File: src/rtl/hdmi_timing_pkg.sv
// Shared constants for the 640x480@60 HDMI timing path: VESA timing, FSM states, colour bars.
package hdmi_timing_pkg;

  localparam int unsigned VGA_H_ACTIVE = 640;
  localparam int unsigned VGA_H_FP     = 16;
  localparam int unsigned VGA_H_SYNC   = 96;
  localparam int unsigned VGA_H_BP     = 48;
  localparam int unsigned VGA_V_ACTIVE = 480;
  localparam int unsigned VGA_V_FP     = 10;
  localparam int unsigned VGA_V_SYNC   = 2;
  localparam int unsigned VGA_V_BP     = 33;
  localparam int unsigned VGA_H_TOTAL  = VGA_H_ACTIVE + VGA_H_FP + VGA_H_SYNC + VGA_H_BP;
  localparam int unsigned VGA_V_TOTAL  = VGA_V_ACTIVE + VGA_V_FP + VGA_V_SYNC + VGA_V_BP;
  localparam bit          VGA_SYNC_POL = 1'b0;
  localparam int unsigned VGA_DEBOUNCE = 252000;
  localparam int unsigned VGA_CNT_W    = 10;

  localparam logic [23:0] RGB_WHITE = 24'hFFFFFF;

  typedef enum logic [1:0] {IDLE, RUN, DRAIN} state_t;

  // Colour bars, left to right.
  function automatic logic [23:0] bar_rgb(input logic [2:0] idx);
    logic [23:0] c;
    unique case (idx)
      3'd0:    c = 24'hFFFFFF;
      3'd1:    c = 24'hFFFF00;
      3'd2:    c = 24'h00FFFF;
      3'd3:    c = 24'h00FF00;
      3'd4:    c = 24'hFF00FF;
      3'd5:    c = 24'hFF0000;
      3'd6:    c = 24'h0000FF;
      default: c = 24'h000000;
    endcase
    return c;
  endfunction

endpackage

File: src/rtl/hdmi_timing_ctrl_if.sv
// Video timing bundle from the sequencer to the TMDS encoders.
interface hdmi_timing_ctrl_if #(
  parameter int unsigned CNT_W = 10
);
  logic [CNT_W-1:0] pixel_x;
  logic [CNT_W-1:0] pixel_y;
  logic             de;
  logic             hsync;
  logic             vsync;
  logic             frame_start;
  logic             white_mode;
  logic [23:0]      rgb;

  modport master (
    output pixel_x, pixel_y, de, hsync, vsync, frame_start, white_mode, rgb
  );
  modport slave (
    input pixel_x, pixel_y, de, hsync, vsync, frame_start, white_mode, rgb
  );
endinterface

File: src/rtl/hdmi_timing_ctrl_btn_debounce.sv
// Pushbutton conditioning: 2-FF synchronizer followed by a stable-count debouncer.
module btn_debounce #(
  parameter int unsigned DEBOUNCE_CYCLES = 252000
) (
  input  logic clk_in,
  input  logic rst_in,
  input  logic i_btn,
  output logic o_level
);
  localparam int unsigned CW = $clog2(DEBOUNCE_CYCLES + 1);
  localparam logic [CW-1:0] CNT_LAST = CW'(DEBOUNCE_CYCLES - 1);

  logic          r_s1, r_s2, r_level, w_level_d;
  logic [CW-1:0] r_cnt, w_cnt_d;

  // r_cnt counts consecutive synchronized samples that disagree with the current level.
  always_comb begin
    w_cnt_d   = r_cnt;
    w_level_d = r_level;
    if (r_s2 == r_level) begin
      w_cnt_d = '0;
    end else if (r_cnt == CNT_LAST) begin
      w_level_d = r_s2;
      w_cnt_d   = '0;
    end else begin
      w_cnt_d = r_cnt + 1'b1;
    end
  end

  always_ff @(posedge clk_in or negedge rst_in) begin
    if (!rst_in) begin
      r_s1    <= 1'b0;
      r_s2    <= 1'b0;
      r_level <= 1'b0;
      r_cnt   <= '0;
    end else begin
      r_s1    <= i_btn;
      r_s2    <= r_s1;
      r_level <= w_level_d;
      r_cnt   <= w_cnt_d;
    end
  end

  assign o_level = r_level;
endmodule

File: src/rtl/hdmi_timing_ctrl.sv
// Pixel-rate raster sequencer with sync/de decode and frame-aligned source select.
// Optional colour-bar generator built when TEST_PATTERN_EN is defined; otherwise rgb is 0.
module hdmi_timing_ctrl
  import hdmi_timing_pkg::*;
#(
  parameter int unsigned H_ACTIVE        = VGA_H_ACTIVE,
  parameter int unsigned H_FP            = VGA_H_FP,
  parameter int unsigned H_SYNC          = VGA_H_SYNC,
  parameter int unsigned H_BP            = VGA_H_BP,
  parameter int unsigned V_ACTIVE        = VGA_V_ACTIVE,
  parameter int unsigned V_FP            = VGA_V_FP,
  parameter int unsigned V_SYNC          = VGA_V_SYNC,
  parameter int unsigned V_BP            = VGA_V_BP,
  parameter bit          SYNC_POL        = VGA_SYNC_POL,
  parameter int unsigned DEBOUNCE_CYCLES = VGA_DEBOUNCE,
  parameter int unsigned CNT_W           = VGA_CNT_W
) (
  input  logic              clk_in,
  input  logic              rst_in,
  input  logic              enable,
  input  logic              btn,
  hdmi_timing_ctrl_if.master vid
);
  localparam int unsigned H_TOTAL = H_ACTIVE + H_FP + H_SYNC + H_BP;
  localparam int unsigned V_TOTAL = V_ACTIVE + V_FP + V_SYNC + V_BP;
  localparam logic [CNT_W-1:0] X_LAST   = CNT_W'(H_TOTAL - 1);
  localparam logic [CNT_W-1:0] Y_LAST   = CNT_W'(V_TOTAL - 1);
  localparam logic [CNT_W-1:0] X_ACT    = CNT_W'(H_ACTIVE);
  localparam logic [CNT_W-1:0] Y_ACT    = CNT_W'(V_ACTIVE);
  localparam logic [CNT_W-1:0] HS_START = CNT_W'(H_ACTIVE + H_FP);
  localparam logic [CNT_W-1:0] HS_END   = CNT_W'(H_ACTIVE + H_FP + H_SYNC);
  localparam logic [CNT_W-1:0] VS_START = CNT_W'(V_ACTIVE + V_FP);
  localparam logic [CNT_W-1:0] VS_END   = CNT_W'(V_ACTIVE + V_FP + V_SYNC);

  state_t           r_state, w_state_d;
  logic [CNT_W-1:0] r_x, r_y, w_x_d, w_y_d;
  logic             w_last, w_active_d, w_fs_d, w_de_d, w_hs_d, w_vs_d, w_white_d;
  logic             r_de, r_hs, r_vs, r_fs, r_white;
  logic [23:0]      r_rgb, w_rgb_d;
  logic             w_btn_db;

  btn_debounce #(
    .DEBOUNCE_CYCLES(DEBOUNCE_CYCLES)
  ) u_btn_debounce (
    .clk_in (clk_in),
    .rst_in (rst_in),
    .i_btn  (btn),
    .o_level(w_btn_db)
  );

  // Outputs are decoded from the next counter values so every registered output
  // lines up with the pixel_x/pixel_y it is shown alongside.
  always_comb begin
    w_state_d = r_state;
    w_x_d     = r_x;
    w_y_d     = r_y;
    w_last    = (r_x == X_LAST) && (r_y == Y_LAST);
    unique case (r_state)
      IDLE: begin
        w_x_d = '0;
        w_y_d = '0;
        if (enable) w_state_d = RUN;
      end
      RUN, DRAIN: begin
        w_state_d = enable ? RUN : DRAIN;
        if (w_last) begin
          w_x_d = '0;
          w_y_d = '0;
          if (!enable) w_state_d = IDLE;
        end else if (r_x == X_LAST) begin
          w_x_d = '0;
          w_y_d = r_y + 1'b1;
        end else begin
          w_x_d = r_x + 1'b1;
        end
      end
      default: w_state_d = IDLE;
    endcase

    w_active_d = (w_state_d != IDLE);
    w_fs_d     = w_active_d && (w_x_d == '0) && (w_y_d == '0);
    w_white_d  = w_fs_d ? w_btn_db : r_white;
    w_de_d     = w_active_d && (w_x_d < X_ACT) && (w_y_d < Y_ACT);
    w_hs_d     = (w_active_d && (w_x_d >= HS_START) && (w_x_d < HS_END)) ? SYNC_POL : ~SYNC_POL;
    w_vs_d     = (w_active_d && (w_y_d >= VS_START) && (w_y_d < VS_END)) ? SYNC_POL : ~SYNC_POL;

    w_rgb_d = '0;
`ifdef TEST_PATTERN_EN
    if (w_de_d) begin
      w_rgb_d = w_white_d ? RGB_WHITE : bar_rgb(3'(w_x_d / CNT_W'(H_ACTIVE / 8)));
    end
`endif
  end

  always_ff @(posedge clk_in or negedge rst_in) begin
    if (!rst_in) begin
      r_state <= IDLE;
      r_x     <= '0;
      r_y     <= '0;
      r_de    <= 1'b0;
      r_hs    <= ~SYNC_POL;
      r_vs    <= ~SYNC_POL;
      r_fs    <= 1'b0;
      r_white <= 1'b0;
      r_rgb   <= '0;
    end else begin
      r_state <= w_state_d;
      r_x     <= w_x_d;
      r_y     <= w_y_d;
      r_de    <= w_de_d;
      r_hs    <= w_hs_d;
      r_vs    <= w_vs_d;
      r_fs    <= w_fs_d;
      r_white <= w_white_d;
      r_rgb   <= w_rgb_d;
    end
  end

  assign vid.pixel_x     = r_x;
  assign vid.pixel_y     = r_y;
  assign vid.de          = r_de;
  assign vid.hsync       = r_hs;
  assign vid.vsync       = r_vs;
  assign vid.frame_start = r_fs;
  assign vid.white_mode  = r_white;
  assign vid.rgb         = r_rgb;
endmodule

File: src/flat_wrapper.sv
// flat-port wrapper written by rule: the top's interface ports become plain ports
module hdmi_timing_ctrl_flat import hdmi_timing_pkg::*;
#(
  parameter int unsigned H_ACTIVE        = VGA_H_ACTIVE,
  parameter int unsigned H_FP            = VGA_H_FP,
  parameter int unsigned H_SYNC          = VGA_H_SYNC,
  parameter int unsigned H_BP            = VGA_H_BP,
  parameter int unsigned V_ACTIVE        = VGA_V_ACTIVE,
  parameter int unsigned V_FP            = VGA_V_FP,
  parameter int unsigned V_SYNC          = VGA_V_SYNC,
  parameter int unsigned V_BP            = VGA_V_BP,
  parameter bit          SYNC_POL        = VGA_SYNC_POL,
  parameter int unsigned DEBOUNCE_CYCLES = VGA_DEBOUNCE,
  parameter int unsigned CNT_W           = VGA_CNT_W
)
  (clk_in, rst_in, enable, btn, vid_pixel_x, vid_pixel_y, vid_de, vid_hsync, vid_vsync, vid_frame_start, vid_white_mode, vid_rgb);
  hdmi_timing_ctrl_if #(.CNT_W(CNT_W)) vid_i ();
  input  logic clk_in;
  input  logic rst_in;
  input  logic enable;
  input  logic btn;
  output wire logic [$bits(vid_i.pixel_x)-1:0] vid_pixel_x;
  output wire logic [$bits(vid_i.pixel_y)-1:0] vid_pixel_y;
  output wire logic [$bits(vid_i.de)-1:0] vid_de;
  output wire logic [$bits(vid_i.hsync)-1:0] vid_hsync;
  output wire logic [$bits(vid_i.vsync)-1:0] vid_vsync;
  output wire logic [$bits(vid_i.frame_start)-1:0] vid_frame_start;
  output wire logic [$bits(vid_i.white_mode)-1:0] vid_white_mode;
  output wire logic [$bits(vid_i.rgb)-1:0] vid_rgb;
  assign vid_pixel_x = vid_i.pixel_x;
  assign vid_pixel_y = vid_i.pixel_y;
  assign vid_de = vid_i.de;
  assign vid_hsync = vid_i.hsync;
  assign vid_vsync = vid_i.vsync;
  assign vid_frame_start = vid_i.frame_start;
  assign vid_white_mode = vid_i.white_mode;
  assign vid_rgb = vid_i.rgb;
  hdmi_timing_ctrl #(.H_ACTIVE(H_ACTIVE), .H_FP(H_FP), .H_SYNC(H_SYNC), .H_BP(H_BP), .V_ACTIVE(V_ACTIVE), .V_FP(V_FP), .V_SYNC(V_SYNC), .V_BP(V_BP), .SYNC_POL(SYNC_POL), .DEBOUNCE_CYCLES(DEBOUNCE_CYCLES), .CNT_W(CNT_W)) u_core (.clk_in(clk_in), .rst_in(rst_in), .enable(enable), .btn(btn), .vid(vid_i));
endmodule
File: config.mk
export PLATFORM = ihp-sg13g2
export DESIGN_NAME = hdmi_timing_ctrl_flat
export DESIGN_NICKNAME = d
export VERILOG_FILES = /design/src/rtl/hdmi_timing_pkg.sv /design/src/rtl/hdmi_timing_ctrl_if.sv /design/src/rtl/hdmi_timing_ctrl_btn_debounce.sv /design/src/rtl/hdmi_timing_ctrl.sv /design/src/flat_wrapper.sv
export SDC_FILE = /design/constraint.sdc
export NUM_CORES = 1
export LEC_CHECK = 0
export BUFFER_PORTS_ARGS = -buffer_cell sg13g2_buf_2
export CORE_AREA = 20 20 127 130
export DETAILED_ROUTE_END_ITERATION = 12
export DIE_AREA = 0 0 147 150
export PLACE_DENSITY = 0.67
export SYNTH_ARGS = -nofsm -noshare
export SYNTH_HDL_FRONTEND = slang
export SYNTH_HIERARCHICAL = 1
export SYNTH_SLANG_ARGS = --single-unit
File: constraint.sdc
create_clock -name clk_in -period 2 [get_ports clk_in]
set_input_delay 0.5 -clock clk_in [delete_from_list [all_inputs] [get_ports clk_in]]
set_output_delay 0.5 -clock clk_in [all_outputs]
set_load 0.05 [all_outputs]
==> impl_table.tex, run 1 <==
\begin{tabular}{lr}
\hline
Metric & Value \\
\hline
\multicolumn{2}{l}{\textbf{Layout}} \\
Area growth from synthesis to final layout & 9.24\% \\
Share of cells above drive strength 1 & 0.132 \\
Commonest cells after routing, fill and taps aside & sg13g2\_dfrbpq\_1, sg13g2\_nor2\_1, sg13g2\_buf\_2, sg13g2\_buf\_1, sg13g2\_tielo \\
Nets & 369 \\
Antenna diodes & 0 \\
Number of fill cells & 683 \\
Commonest non-fill, non-tap cell in the layout & sg13g2\_dfrbpq\_1 \\
Cell area after layout & 5430 um\^{}2 \\
Sequential cell area & 2350 um\^{}2 \\
Area of combinational cells with multiple inputs & 2230 um\^{}2 \\
\multicolumn{2}{l}{\textbf{Global route}} \\
Number of global-route vias before repair & 2201 \\
Largest net degree at the start of global routing & 9 \\
Global-route wire length before repair & 13.8 mm \\
GRT Util Overall & 0.0563 \\
Initial antenna violation count & 0 \\
Overall overflow remaining after global route & 0 \\
\multicolumn{2}{l}{\textbf{Synthesis}} \\
Unique cell type count in the Yosys netlist & 34 \\
Flops \& latches, synth & 48 \\
Total standard cell area after synthesis & 4970 um\^{}2 \\
Ys Warns & 5 \\
Post-Syn Instances & 308 \\
Register area share after synthesis & 0.473 \\
Average cell area after synthesis & 16.1 um\^{}2 \\
Most instantiated flip-flop cell in the synthesis netlist & sg13g2\_dfrbpq\_1 \\
\multicolumn{2}{l}{\textbf{Routing}} \\
Routed wire per std cell & 24.9 um \\
Number of vias in the routed layout & 2276 \\
DRC violation total after the first TritonRoute iteration & 139 \\
Metal2 routed wirelength after detailed routing & 4.92 mm \\
Final routed DRC violation total & 0 \\
DR WL Metal3 & 3.84 mm \\
Number of search-and-repair iterations in the first detailed-routing pass & 4 \\
Post-detailed-routing wire length & 9.06 mm \\
Wire length on Metal4 & 297 um \\
Vias/cell & 6.27 \\
Antenna viol nets, final & 0 \\
\multicolumn{2}{l}{\textbf{Job}} \\
Maximum Capacitance Violations & 0 \\
\multicolumn{2}{l}{\textbf{Timing}} \\
Total count of max-transition violations in the final report & 0 \\
Setup TNS after final layout & 0 ns \\
Worst max-slew margin expressed relative to the limit & 0.851 \\
Final period demand of the worst path & 1.84 ns \\
Share of the clock period used by the worst path after layout & 0.920 \\
Number of endpoints failing setup at the final stage & 0 \\
Number of hold-slack violations in the final timing report & 0 \\
RSZ-0062 raised after global routing & false \\
Worst Hold Margin & 0.198 ns \\
Maximum achievable frequency & 543 MHz \\
Setup slack after layout & 0.159 ns \\
Fin Clk Skew & 0.00525 ns \\
Worst Tran Pin Value & 0.373 ns \\
Pins over their fanout limit & 0 \\
\multicolumn{2}{l}{\textbf{CTS}} \\
Deepest clock path buffer count & 2 \\
Total number of clock tree sinks & 48 \\
Count of hold buffers inserted by post-cts repair & 0 \\
CTS Buf Count & 9 \\
CTS root buf & sg13g2\_buf\_4 \\
Clock edge transition at the registers on the reported setup and hold paths & 0.04 ns \\
H-tree levels & 3 \\
TritonCTS clock tree & done \\
Insertion delay to the later sink of the worst-skew pair & 0.23 ns \\
\multicolumn{2}{l}{\textbf{Die}} \\
Number of ports placed on the die boundary & 53 \\
Y dimension of the die & 150 um \\
Standard-cell row count & 28 \\
Area enclosed by the die boundary & 22100 um\^{}2 \\
Tap Count & 0 \\
Die W & 147 um \\
Starting density of the core & 0.440 \\
Total core area & 11300 um\^{}2 \\
\multicolumn{2}{l}{\textbf{Outcome}} \\
Result of the run & finished clean \\
\multicolumn{2}{l}{\textbf{Pwr}} \\
Static leakage & 382 nW \\
Cell area power density & 384 nW/um\^{}2 \\
Worst ir drop on vdd & 3.17 mV \\
\multicolumn{2}{l}{\textbf{Critical path}} \\
Capturing element type of the critical path & flop \\
Largest fanout on the critical path & 8 \\
Arrival time at the worst endpoint & 1.92 ns \\
Endpoint required time on the critical path & 2.08 ns \\
Critical Path Start Type & flop \\
WS Path Type & reg2reg \\
\multicolumn{2}{l}{\textbf{Placed design}} \\
Post-place setup slack & 0.154 ns \\
Final weighted congestion of routability-driven global placement & 0.501 \\
Placed cell area & 5260 um\^{}2 \\
Placed wire-length estimate & 7.19 mm \\
Number of I/O port buffers & 28 \\
\multicolumn{2}{l}{\textbf{Worst hold path}} \\
Class of the worst hold path & reg2reg \\
\hline
\end{tabular}
==> state kept, by name, summed over array words and instances, names as in the netlist, 2 cells and up <==
| register | flops |
|---|---|
| u_core/u_btn_debounce/r_cnt | 18 |
| u_core/vid.pixel_x | 10 |
| u_core/vid.pixel_y | 10 |
| u_core/r_state | 2 |
==> timing repair <==
| item | 4_1_cts | 5_1_grt |
|---|---|---|
| gates resized for setup | 0 | 1 |
| setup buffers | 0 | 4 |
| setup endpoints to repair | 0 | 2 |
==> per-layer routing <==
layer | GRT usage | part of all wire | vias up
Metal5 | 0 | 0 | -
Metal2 | 0.146 | 0.54 | 1044
Metal4 | 0 | 0.033 | 0
Metal1 | - | - | 1170
Metal3 | 0.0870 | 0.42 | 62
==> area by class of cell <==
type	count	area share
flip-flops and latches	48	0.433
tie cells	24	0.0321
inverters	15	0.0150
multi-input cells	211	0.411
repair buffers	56	0.0849
clock buffers	9	0.0241
==> cell usage after synthesis, types with 3 or more instances <==
cell	n	share of area
sg13g2_a21oi_1	16	0.029
sg13g2_inv_1	15	0.016
sg13g2_mux2_1	5	0.018
sg13g2_nand3_1	8	0.015
sg13g2_nor3_1	17	0.031
sg13g2_or2_1	4	0.0073
sg13g2_a21o_1	5	0.013
sg13g2_buf_1	26	0.038
sg13g2_xnor2_1	11	0.032
sg13g2_xor2_1	12	0.035
sg13g2_nand2_1	13	0.019
sg13g2_a221oi_1	5	0.015
sg13g2_buf_8	3	0.014
sg13g2_and2_1	16	0.029
sg13g2_and4_1	6	0.018
sg13g2_nor4_1	9	0.020
sg13g2_nand4_1	14	0.031
sg13g2_nor2_1	35	0.051
sg13g2_o21ai_1	6	0.011
sg13g2_nand2b_1	4	0.0073
sg13g2_dfrbpq_1	48	0.47
sg13g2_and3_1	9	0.023
==> final timing paths <==
check                           slack (ns)                        from  depth (start not counted)                              to
worst min-delay path                  0.20  u_core/u_btn_debounce/r_s1                          0      u_core/u_btn_debounce/r_s2
worst min register to register        0.20  u_core/u_btn_debounce/r_s1                          0      u_core/u_btn_debounce/r_s2
worst max-delay path                  0.16       u_core/vid.pixel_x[6]                          9                u_core/vid.vsync
min in group asynchronous             0.51                      rst_in                          1               u_core/r_state[1]
max in group asynchronous             1.03                      rst_in                          3  u_core/u_btn_debounce/r_cnt[3]
worst max register to register        0.16       u_core/vid.pixel_x[6]                          9                u_core/vid.vsync
==> critical path: stages, from the launching register on <==
cell and delay [ns]:
sg13g2_dfrbpq_1 0.21, sg13g2_nand2b_1 0.13, sg13g2_nor3_1 0.19, sg13g2_buf_1 0.19
sg13g2_and2_1 0.14, sg13g2_nand4_1 0.11, sg13g2_a221oi_1 0.24, sg13g2_nand4_1 0.15
sg13g2_or2_1 0.14, sg13g2_nor4_1 0.17
==> cells by family (layout without fill, tap and decap cells) <==
kind of cell | after synthesis | in the layout | synth area share
and+or+nand+nor | 151 | 151 | 0.294
DFF | 48 | 48 | 0.473
buffers and inverters | 48 | 80 | 0.0782
AOI/OAI and AO/OA | 32 | 32 | 0.0676
xor gates and xnor gates | 23 | 23 | 0.0672
muxes | 5 | 5 | 0.0183
other | 1 | 24 | 0.00146
==> metrics by stage <==
stage | instances | utilization | total power (W)
floorplan | 331 | - | 0.00166
global placement | 350 | 0.466 | 0.00173
detailed placement | 350 | 0.466 | 0.00174
CTS | 359 | 0.478 | 0.00210
global route | 363 | 0.481 | 0.00216
finish | 363 | 0.481 | 0.00208
==> where the power goes <==
group	internal, W	switching (W)	total (W)
logic	0.0000903	0.000226	0.000316
registers	0.00136	0.0000378	0.00140
clock network	0.000165	0.000197	0.000363
total	0.00162	0.000461	0.00208
Note: power is estimated with default switching activity, not from simulation.
==> inputs of run 2 (changes only) <==
--- a/config.mk
+++ b/config.mk
@@ -6,11 +6,11 @@
 export NUM_CORES = 1
 export LEC_CHECK = 0
 export BUFFER_PORTS_ARGS = -buffer_cell sg13g2_buf_2
-export CORE_AREA = 20 20 127 130
+export CORE_AREA = 20 20 126 129
 export DETAILED_ROUTE_END_ITERATION = 12
-export DIE_AREA = 0 0 147 150
+export DIE_AREA = 0 0 146 149
 export PLACE_DENSITY = 0.67
+export SETUP_SLACK_MARGIN = 0.02
 export SYNTH_ARGS = -nofsm -noshare
 export SYNTH_HDL_FRONTEND = slang
-export SYNTH_HIERARCHICAL = 1
 export SYNTH_SLANG_ARGS = --single-unit
==> run 2 against run 1 <==
Via count increased by 4.1%. Global-route usage is 0.44 points higher. Clock power barely moved. Sequential cell count unchanged. Sequential power hardly changed. First-iteration DRC count up 37%. Clock skew about the same. Wire length is 5.0% higher. Fmax fell by 0.76%. Sequential share of layout area down 0.16 points. Critical endpoint is now u_core.vid.white_mode. Largest power group unchanged. Highest routed layer is now Metal5.
==> impl_table.tex, run 2 <==
\begin{tabular}{lr}
\hline
Metric & Value \\
\hline
\multicolumn{2}{l}{\textbf{Global route}} \\
Number of global-route vias before repair & 2273 (was 2201) \\
Largest net degree at the start of global routing & 9 (unchanged) \\
Overall overflow remaining after global route & 0 (unchanged) \\
Global-route wire length before repair & 14.8 mm (was 13.8 mm) \\
GRT Util Overall & 0.0607 (was 0.0563) \\
Initial antenna violation count & 0 (unchanged) \\
\multicolumn{2}{l}{\textbf{Routing}} \\
Number of search-and-repair iterations in the first detailed-routing pass & 4 (unchanged) \\
Antenna viol nets, final & 0 (unchanged) \\
Number of vias in the routed layout & 2369 (was 2276) \\
DR WL Metal3 & 3.91 mm (was 3.84 mm) \\
Wire length on Metal4 & 582 um (was 297 um) \\
Routed wire per std cell & 25.1 um (was 24.9 um) \\
Post-detailed-routing wire length & 9.51 mm (was 9.06 mm) \\
DRC violation total after the first TritonRoute iteration & 190 (was 139) \\
Metal2 routed wirelength after detailed routing & 5.00 mm (was 4.92 mm) \\
Final routed DRC violation total & 0 (unchanged) \\
Vias/cell & 6.25 (was 6.27) \\
\multicolumn{2}{l}{\textbf{Layout}} \\
Area growth from synthesis to final layout & 10.2\% (was 9.24\%) \\
Commonest cells after routing, fill and taps aside & sg13g2\_dfrbpq\_1, sg13g2\_nor2\_1, sg13g2\_buf\_2, sg13g2\_buf\_1, sg13g2\_a21oi\_1 (was sg13g2\_dfrbpq\_1, sg13g2\_nor2\_1, sg13g2\_buf\_2, sg13g2\_buf\_1, sg13g2\_tielo) \\
Share of cells above drive strength 1 & 0.111 (was 0.132) \\
Max FFs per register & 18 (unchanged) \\
Antenna diodes & 0 (unchanged) \\
Nets & 385 (was 369) \\
Commonest non-fill, non-tap cell in the layout & sg13g2\_dfrbpq\_1 (unchanged) \\
Largest register by flop count & u\_core.u\_btn\_debounce.r\_cnt (was u\_core/u\_btn\_debounce/r\_cnt) \\
\multicolumn{2}{l}{\textbf{Timing}} \\
Worst max-slew margin expressed relative to the limit & 0.858 (was 0.851) \\
Share of the clock period used by the worst path after layout & 0.927 (was 0.920) \\
Setup TNS after final layout & 0 ns (unchanged) \\
RSZ-0062 raised after global routing & false (unchanged) \\
Setup slack after layout & 0.145 ns (was 0.159 ns) \\
Number of hold-slack violations in the final timing report & 0 (unchanged) \\
Worst Tran Pin Value & 0.355 ns (was 0.373 ns) \\
Number of endpoints failing setup at the final stage & 0 (unchanged) \\
Total count of max-transition violations in the final report & 0 (unchanged) \\
Pins over their fanout limit & 0 (unchanged) \\
Fin Clk Skew & 0.00524 ns (was 0.00525 ns) \\
Maximum achievable frequency & 539 MHz (was 543 MHz) \\
Final period demand of the worst path & 1.85 ns (was 1.84 ns) \\
\multicolumn{2}{l}{\textbf{Critical path}} \\
Number of buffers and inverters on the critical path & 1 (unchanged) \\
Worst path slowest cell & sg13g2\_nor4\_2 (was sg13g2\_a221oi\_1) \\
Arrival time at the worst endpoint & 1.97 ns (was 1.92 ns) \\
Endpoint required time on the critical path & 2.11 ns (was 2.08 ns) \\
Cells along the critical path & nand4\_1 -> buf\_1 -> nor4\_2 -> nand3\_1 -> a21oi\_1 -> or3\_1 -> and4\_1 -> and4\_1 -> mux2\_1 (was nand2b\_1 -> nor3\_1 -> buf\_1 -> and2\_1 -> nand4\_1 -> a221oi\_1 -> nand4\_1 -> or2\_1 -> nor4\_1) \\
Top cell by count, worst path & sg13g2\_and4\_1 (was sg13g2\_nand4\_1) \\
Capturing element type of the critical path & flop (unchanged) \\
Delay of the slowest critical-path stage & 0.27 ns (was 0.24 ns) \\
Critical Path Start Type & flop (unchanged) \\
Critical path's top delay family & simple AND/OR/NAND/NOR gates (unchanged) \\
WS Path Type & reg2reg (unchanged) \\
Largest fanout on the critical path & 7 (was 8) \\
\multicolumn{2}{l}{\textbf{Synthesis}} \\
Most numerous cell types in the synthesized netlist & sg13g2\_dfrbpq\_1, sg13g2\_nor2\_1, sg13g2\_buf\_1, sg13g2\_a21oi\_1, sg13g2\_nand2\_1 (was sg13g2\_dfrbpq\_1, sg13g2\_nor2\_1, sg13g2\_buf\_1, sg13g2\_nor3\_1) \\
Share of Yosys cell area claimed by the top area cell type & 0.476 (was 0.473) \\
Average cell area after synthesis & 15.2 um\^{}2 (was 16.1 um\^{}2) \\
Register area share after synthesis & 0.476 (was 0.473) \\
Most instantiated flip-flop cell in the synthesis netlist & sg13g2\_dfrbpq\_1 (unchanged) \\
Unique cell type count in the Yosys netlist & 30 (was 34) \\
Total standard cell area after synthesis & 4940 um\^{}2 (was 4970 um\^{}2) \\
Ys Warns & 1 (was 5) \\
Post-Syn Instances & 325 (was 308) \\
Cell with the most instances after synthesis & sg13g2\_dfrbpq\_1 (unchanged) \\
Main area contributors after synthesis & sg13g2\_dfrbpq\_1, sg13g2\_nor2\_1, sg13g2\_buf\_1 (unchanged) \\
Post-synthesis cell type with the largest combined area & sg13g2\_dfrbpq\_1 (unchanged) \\
Flops \& latches, synth & 48 (unchanged) \\
\multicolumn{2}{l}{\textbf{CTS}} \\
Insertion delay to the later sink of the worst-skew pair & 0.23 ns (about the same) \\
Clock edge transition at the registers on the reported setup and hold paths & 0.04 ns (about the same) \\
TritonCTS clock tree & done (unchanged) \\
CTS root buf & sg13g2\_buf\_4 (unchanged) \\
CTS Buf Count & 9 (unchanged) \\
Deepest clock path buffer count & 2 (unchanged) \\
H-tree levels & 3 (unchanged) \\
Total number of clock tree sinks & 48 (unchanged) \\
\multicolumn{2}{l}{\textbf{Die}} \\
Die W & 146 um (was 147 um) \\
Tap Count & 0 (unchanged) \\
Total core area & 11200 um\^{}2 (was 11300 um\^{}2) \\
Area enclosed by the die boundary & 21800 um\^{}2 (was 22100 um\^{}2) \\
Y dimension of the die & 149 um (was 150 um) \\
Starting density of the core & 0.442 (was 0.440) \\
Standard-cell row count & 28 (unchanged) \\
Number of ports placed on the die boundary & 53 (unchanged) \\
\multicolumn{2}{l}{\textbf{Placed design}} \\
Placed wire-length estimate & 7.49 mm (was 7.19 mm) \\
Final weighted congestion of routability-driven global placement & 0.530 (was 0.501) \\
Post-place setup slack & 0.187 ns (was 0.154 ns) \\
Number of I/O port buffers & 28 (unchanged) \\
\multicolumn{2}{l}{\textbf{Outcome}} \\
Result of the run & finished clean (unchanged) \\
\multicolumn{2}{l}{\textbf{Pwr}} \\
Cell area power density & 367 nW/um\^{}2 (was 384 nW/um\^{}2) \\
Worst ir drop on vdd & 3.69 mV (was 3.17 mV) \\
Static leakage & 370 nW (was 382 nW) \\
\multicolumn{2}{l}{\textbf{Worst hold path}} \\
Class of the worst hold path & reg2reg (unchanged) \\
\multicolumn{2}{l}{\textbf{Job}} \\
Maximum Capacitance Violations & 0 (unchanged) \\
\hline
\end{tabular}
-- run 2: path summary, 6_finish.rpt --
path | startpoint | end | slack, ns | cells past startpoint
min in group asynchronous | rst_in | u_core.vid.pixel_y[9] | 0.51 | 1
worst max register to register | u_core.vid.pixel_x[1] | u_core.vid.white_mode | 0.15 | 9
max in group asynchronous | rst_in | u_core.u_btn_debounce.r_cnt[1] | 1.04 | 3
worst min-delay path | u_core.u_btn_debounce.r_s1 | u_core.u_btn_debounce.r_s2 | 0.20 | 0
worst max-delay path | u_core.vid.pixel_x[1] | u_core.vid.white_mode | 0.15 | 9
worst min register to register | u_core.u_btn_debounce.r_s1 | u_core.u_btn_debounce.r_s2 | 0.20 | 0
-- run 2: area by class of cell --
type | instances | area, um^2
clock buffer | 9 | 131
inverter | 14 | 76.2
timing repair buffer | 58 | 475
sequential | 48 | 2350
multi-input combinational | 226 | 2240
fill | 690 | 5730
tie | 24 | 174
-- run 2: report_power, final --
group          internal (W)  total (W)  switching, W
logic             0.0000707   0.000267      0.000196
registers           0.00134    0.00137     0.0000229
clock network      0.000165   0.000365      0.000200
-- run 2: repair_timing --
action,CTS,global route
setup buffers,0,0
endpoints found under the setup margin,0,1
resized for setup,0,1
hold buffers,0,0
-- run 2: cells by family (layout without fill, tap and decap cells) --
family / after synthesis / after routing / synth area share
and+or+nand+nor: 162 / 162 / 0.303
buffers and inverters: 50 / 81 / 0.0705
muxes: 2 / 2 / 0.00734
xor gates and xnor gates: 21 / 21 / 0.0617
other: 1 / 24 / 0.00147
AOI/OAI and AO/OA: 41 / 41 / 0.0804
DFF: 48 / 48 / 0.476
-- run 2: routing by layer --
layer / up-vias / track usage / part of all wire
Metal1: 1228 / - / -
Metal3: 95 / 0.0891 / 0.41
Metal4: 2 / 0.000218 / 0.061
Metal2: 1044 / 0.164 / 0.53
Metal5: - / 0 / 0.0016
-- run 2: worst reg2reg max path: cells and delay by family (launching register included) --
kind,cells,stage delay [ns]
flops,1,0.25
compound gates,1,0.10
mux,1,0.16
buf+inv,1,0.17
simple gates,6,1.06
-- run 2: per-stage QoR --
step	hold slack [ns]	instance area (um^2)	utilization	std cells	total power, W
final	0.204	5450	0.487	379	0.00200
after global routing	0.214	5450	0.487	379	0.00207
after CTS	0.208	5440	0.487	379	0.00201
after detailed placement	0.194	5310	0.475	370	0.00165
after global placement	0.193	5310	0.475	370	0.00164
after floorplan	0.184	5110	-	348	0.00157
==> inputs of run 3 (changes only) <==
--- a/config.mk
+++ b/config.mk
@@ -6,11 +6,12 @@
 export NUM_CORES = 1
 export LEC_CHECK = 0
 export BUFFER_PORTS_ARGS = -buffer_cell sg13g2_buf_2
-export CORE_AREA = 20 20 126 129
+export CORE_AREA = 20 20 127 130
 export DETAILED_ROUTE_END_ITERATION = 12
-export DIE_AREA = 0 0 146 149
+export DIE_AREA = 0 0 147 150
 export PLACE_DENSITY = 0.67
 export SETUP_SLACK_MARGIN = 0.02
 export SYNTH_ARGS = -nofsm -noshare
 export SYNTH_HDL_FRONTEND = slang
+export SYNTH_HIERARCHICAL = 1
 export SYNTH_SLANG_ARGS = --single-unit
==> run 3 against run 2 <==
Critical path depth unchanged. Largest cell class unchanged. Clock power about the same. Highest routed layer is now Metal4. Cell count is 4.2% lower. Combinational power increased by 18%. Critical endpoint is now u_core/vid.vsync. Global-route usage fell by 0.44 points. Design area decreased by 0.33%. Sequential share of layout area increased by 0.14 points.
==> impl_table.tex, run 3 (synthesis gave the netlist of run 1 again) <==
\begin{tabular}{lr}
\hline
Metric & Value \\
\hline
\multicolumn{2}{l}{\textbf{Outcome}} \\
Result of the run & finished clean (unchanged) \\
\multicolumn{2}{l}{\textbf{Global route}} \\
Overall overflow remaining after global route & 0 (unchanged) \\
Largest net degree at the start of global routing & 9 (unchanged) \\
GRT Util Overall & 0.0563 (was 0.0607) \\
Number of global-route vias before repair & 2201 (was 2273) \\
Initial antenna violation count & 0 (unchanged) \\
Global-route wire length before repair & 13.8 mm (was 14.8 mm) \\
\multicolumn{2}{l}{\textbf{Placed design}} \\
Placed wire-length estimate & 7.19 mm (was 7.49 mm) \\
Final weighted congestion of routability-driven global placement & 0.501 (was 0.530) \\
Number of I/O port buffers & 28 (unchanged) \\
Post-place setup slack & 0.154 ns (was 0.187 ns) \\
Placed cell count & 350 (was 370) \\
\multicolumn{2}{l}{\textbf{Die}} \\
Number of ports placed on the die boundary & 53 (unchanged) \\
Die W & 147 um (was 146 um) \\
Standard-cell row count & 28 (unchanged) \\
Total core area & 11300 um\^{}2 (was 11200 um\^{}2) \\
Tap Count & 0 (unchanged) \\
Area enclosed by the die boundary & 22100 um\^{}2 (was 21800 um\^{}2) \\
Y dimension of the die & 150 um (was 149 um) \\
Starting density of the core & 0.440 (was 0.442) \\
\multicolumn{2}{l}{\textbf{Routing}} \\
Number of vias in the routed layout & 2291 (was 2369) \\
Number of search-and-repair iterations in the first detailed-routing pass & 4 (unchanged) \\
Routed wire per std cell & 24.9 um (was 25.1 um) \\
Post-detailed-routing wire length & 9.05 mm (was 9.51 mm) \\
Antenna viol nets, final & 0 (unchanged) \\
Final routed DRC violation total & 0 (unchanged) \\
DRC violation total after the first TritonRoute iteration & 155 (was 190) \\
Vias/cell & 6.31 (was 6.25) \\
\multicolumn{2}{l}{\textbf{Layout}} \\
Area growth from synthesis to final layout & 9.28\% (was 10.2\%) \\
Area of combinational cells with multiple inputs & 2230 um\^{}2 (was 2240 um\^{}2) \\
Commonest non-fill, non-tap cell in the layout & sg13g2\_dfrbpq\_1 (unchanged) \\
Commonest cells after routing, fill and taps aside & sg13g2\_dfrbpq\_1, sg13g2\_nor2\_1, sg13g2\_buf\_2, sg13g2\_buf\_1, sg13g2\_tielo (was sg13g2\_dfrbpq\_1, sg13g2\_nor2\_1, sg13g2\_buf\_2, sg13g2\_buf\_1, sg13g2\_a21oi\_1) \\
Largest register by flop count & u\_core/u\_btn\_debounce/r\_cnt (was u\_core.u\_btn\_debounce.r\_cnt) \\
Nets & 369 (was 385) \\
Sequential cell area & 2350 um\^{}2 (unchanged) \\
Antenna diodes & 0 (unchanged) \\
Share of cells above drive strength 1 & 0.135 (was 0.111) \\
Max FFs per register & 18 (unchanged) \\
Non-filler cells in the finished layout & 363 (was 379) \\
Number of fill cells & 682 (was 690) \\
\multicolumn{2}{l}{\textbf{CTS}} \\
Insertion delay to the later sink of the worst-skew pair & 0.23 ns (about the same) \\
Clock edge transition at the registers on the reported setup and hold paths & 0.04 ns (about the same) \\
TritonCTS clock tree & done (unchanged) \\
Deepest clock path buffer count & 2 (unchanged) \\
CTS Buf Count & 9 (unchanged) \\
H-tree levels & 3 (unchanged) \\
CTS root buf & sg13g2\_buf\_4 (unchanged) \\
Total number of clock tree sinks & 48 (unchanged) \\
\multicolumn{2}{l}{\textbf{Timing}} \\
Number of hold-slack violations in the final timing report & 0 (unchanged) \\
Setup TNS after final layout & 0 ns (unchanged) \\
Worst max-slew margin expressed relative to the limit & 0.852 (was 0.858) \\
Total count of max-transition violations in the final report & 0 (unchanged) \\
Final period demand of the worst path & 1.82 ns (was 1.85 ns) \\
Fin Clk Skew & 0.00541 ns (was 0.00524 ns) \\
Number of endpoints failing setup at the final stage & 0 (unchanged) \\
Pins over their fanout limit & 0 (unchanged) \\
Share of the clock period used by the worst path after layout & 0.909 (was 0.927) \\
Maximum achievable frequency & 550 MHz (was 539 MHz) \\
Worst Tran Pin Value & 0.372 ns (was 0.355 ns) \\
Setup slack after layout & 0.183 ns (was 0.145 ns) \\
RSZ-0062 raised after global routing & false (unchanged) \\
\multicolumn{2}{l}{\textbf{Critical path}} \\
Largest fanout on the critical path & 8 (was 7) \\
Arrival time at the worst endpoint & 1.89 ns (was 1.97 ns) \\
Capturing element type of the critical path & flop (unchanged) \\
Critical Path Start Type & flop (unchanged) \\
Endpoint required time on the critical path & 2.07 ns (was 2.11 ns) \\
WS Path Type & reg2reg (unchanged) \\
\multicolumn{2}{l}{\textbf{Worst hold path}} \\
Class of the worst hold path & reg2reg (unchanged) \\
\multicolumn{2}{l}{\textbf{Pwr}} \\
Worst ir drop on vdd & 3.17 mV (was 3.69 mV) \\
Total design power & 0.00208 W (was 0.00200 W) \\
Static leakage & 383 nW (was 370 nW) \\
Cell area power density & 383 nW/um\^{}2 (was 367 nW/um\^{}2) \\
\multicolumn{2}{l}{\textbf{Job}} \\
Maximum Capacitance Violations & 0 (unchanged) \\
\hline
\end{tabular}
[run 3: changes by cell type in the layout (fill, tap and decap cells not counted), moves of 5 or more]
cell	delta
sg13g2_and2_1	+9
sg13g2_nand2_1	-10
sg13g2_a21oi_1	-9
sg13g2_nand4_1	+5
sg13g2_nor2_1	-7
sg13g2_and3_1	+7
sg13g2_nand2b_1	-9
sg13g2_nand3_1	-8
[run 3: area by class of cell]
type	instances	share of cell area
tie	24	0.0321
timing repair buffer	56	0.0852
inverter	15	0.0150
clock buffer	9	0.0241
multi-input combinational	211	0.410
sequential	48	0.433
[run 3: worst max-delay path: stages, from the launching register on]
cell and delay [ns]:
sg13g2_dfrbpq_1 0.21, sg13g2_nand2b_1 0.13, sg13g2_nor3_1 0.19, sg13g2_buf_2 0.17, sg13g2_and2_1 0.13, sg13g2_nand4_1 0.11, sg13g2_a221oi_1 0.26, sg13g2_nand4_1 0.16
sg13g2_or2_1 0.14, sg13g2_nor4_1 0.17
[run 3: path summary, 6_finish.rpt]
| path | from | to | slack (ns) | depth (start not counted) |
|---|---|---|---|---|
| hold / removal | u_core/u_btn_debounce/r_s1 | u_core/u_btn_debounce/r_s2 | 0.20 | 0 |
| hold reg to reg | u_core/u_btn_debounce/r_s1 | u_core/u_btn_debounce/r_s2 | 0.20 | 0 |
| min in group asynchronous | rst_in | u_core/r_state[1] | 0.51 | 1 |
| max in group asynchronous | rst_in | u_core/u_btn_debounce/r_cnt[3] | 1.03 | 3 |
| setup reg to reg | u_core/vid.pixel_x[6] | u_core/vid.vsync | 0.18 | 9 |
| setup / recovery | u_core/vid.pixel_x[6] | u_core/vid.vsync | 0.18 | 9 |
[run 3: power breakdown]
group          switching, W  internal [W]
Combinational      0.000225     0.0000903
Clock              0.000197      0.000165
Sequential        0.0000376       0.00136
[run 3: timing repair]
item | in CTS | in global routing
setup buffers | 0 | 4
endpoints found under the setup margin | 0 | 2
hold buffers | 0 | 0
gates resized for setup | 0 | 2
[run 3: metrics by stage]
step	utilization	hold slack [ns]	area [um^2]
6_report	0.481	0.198	5430
5_1_grt	0.481	0.205	5430
4_1_cts	0.478	0.201	5390
3_5_place_dp	0.466	0.188	5260
3_3_place_gp	0.466	0.187	5260
2_1_floorplan	-	0.184	5130
[run 3: routing by layer]
layer   track usage  wire (um)
Metal5            0          0
Metal4            0        237
Metal3       0.0870       3850
Metal2        0.146       4960
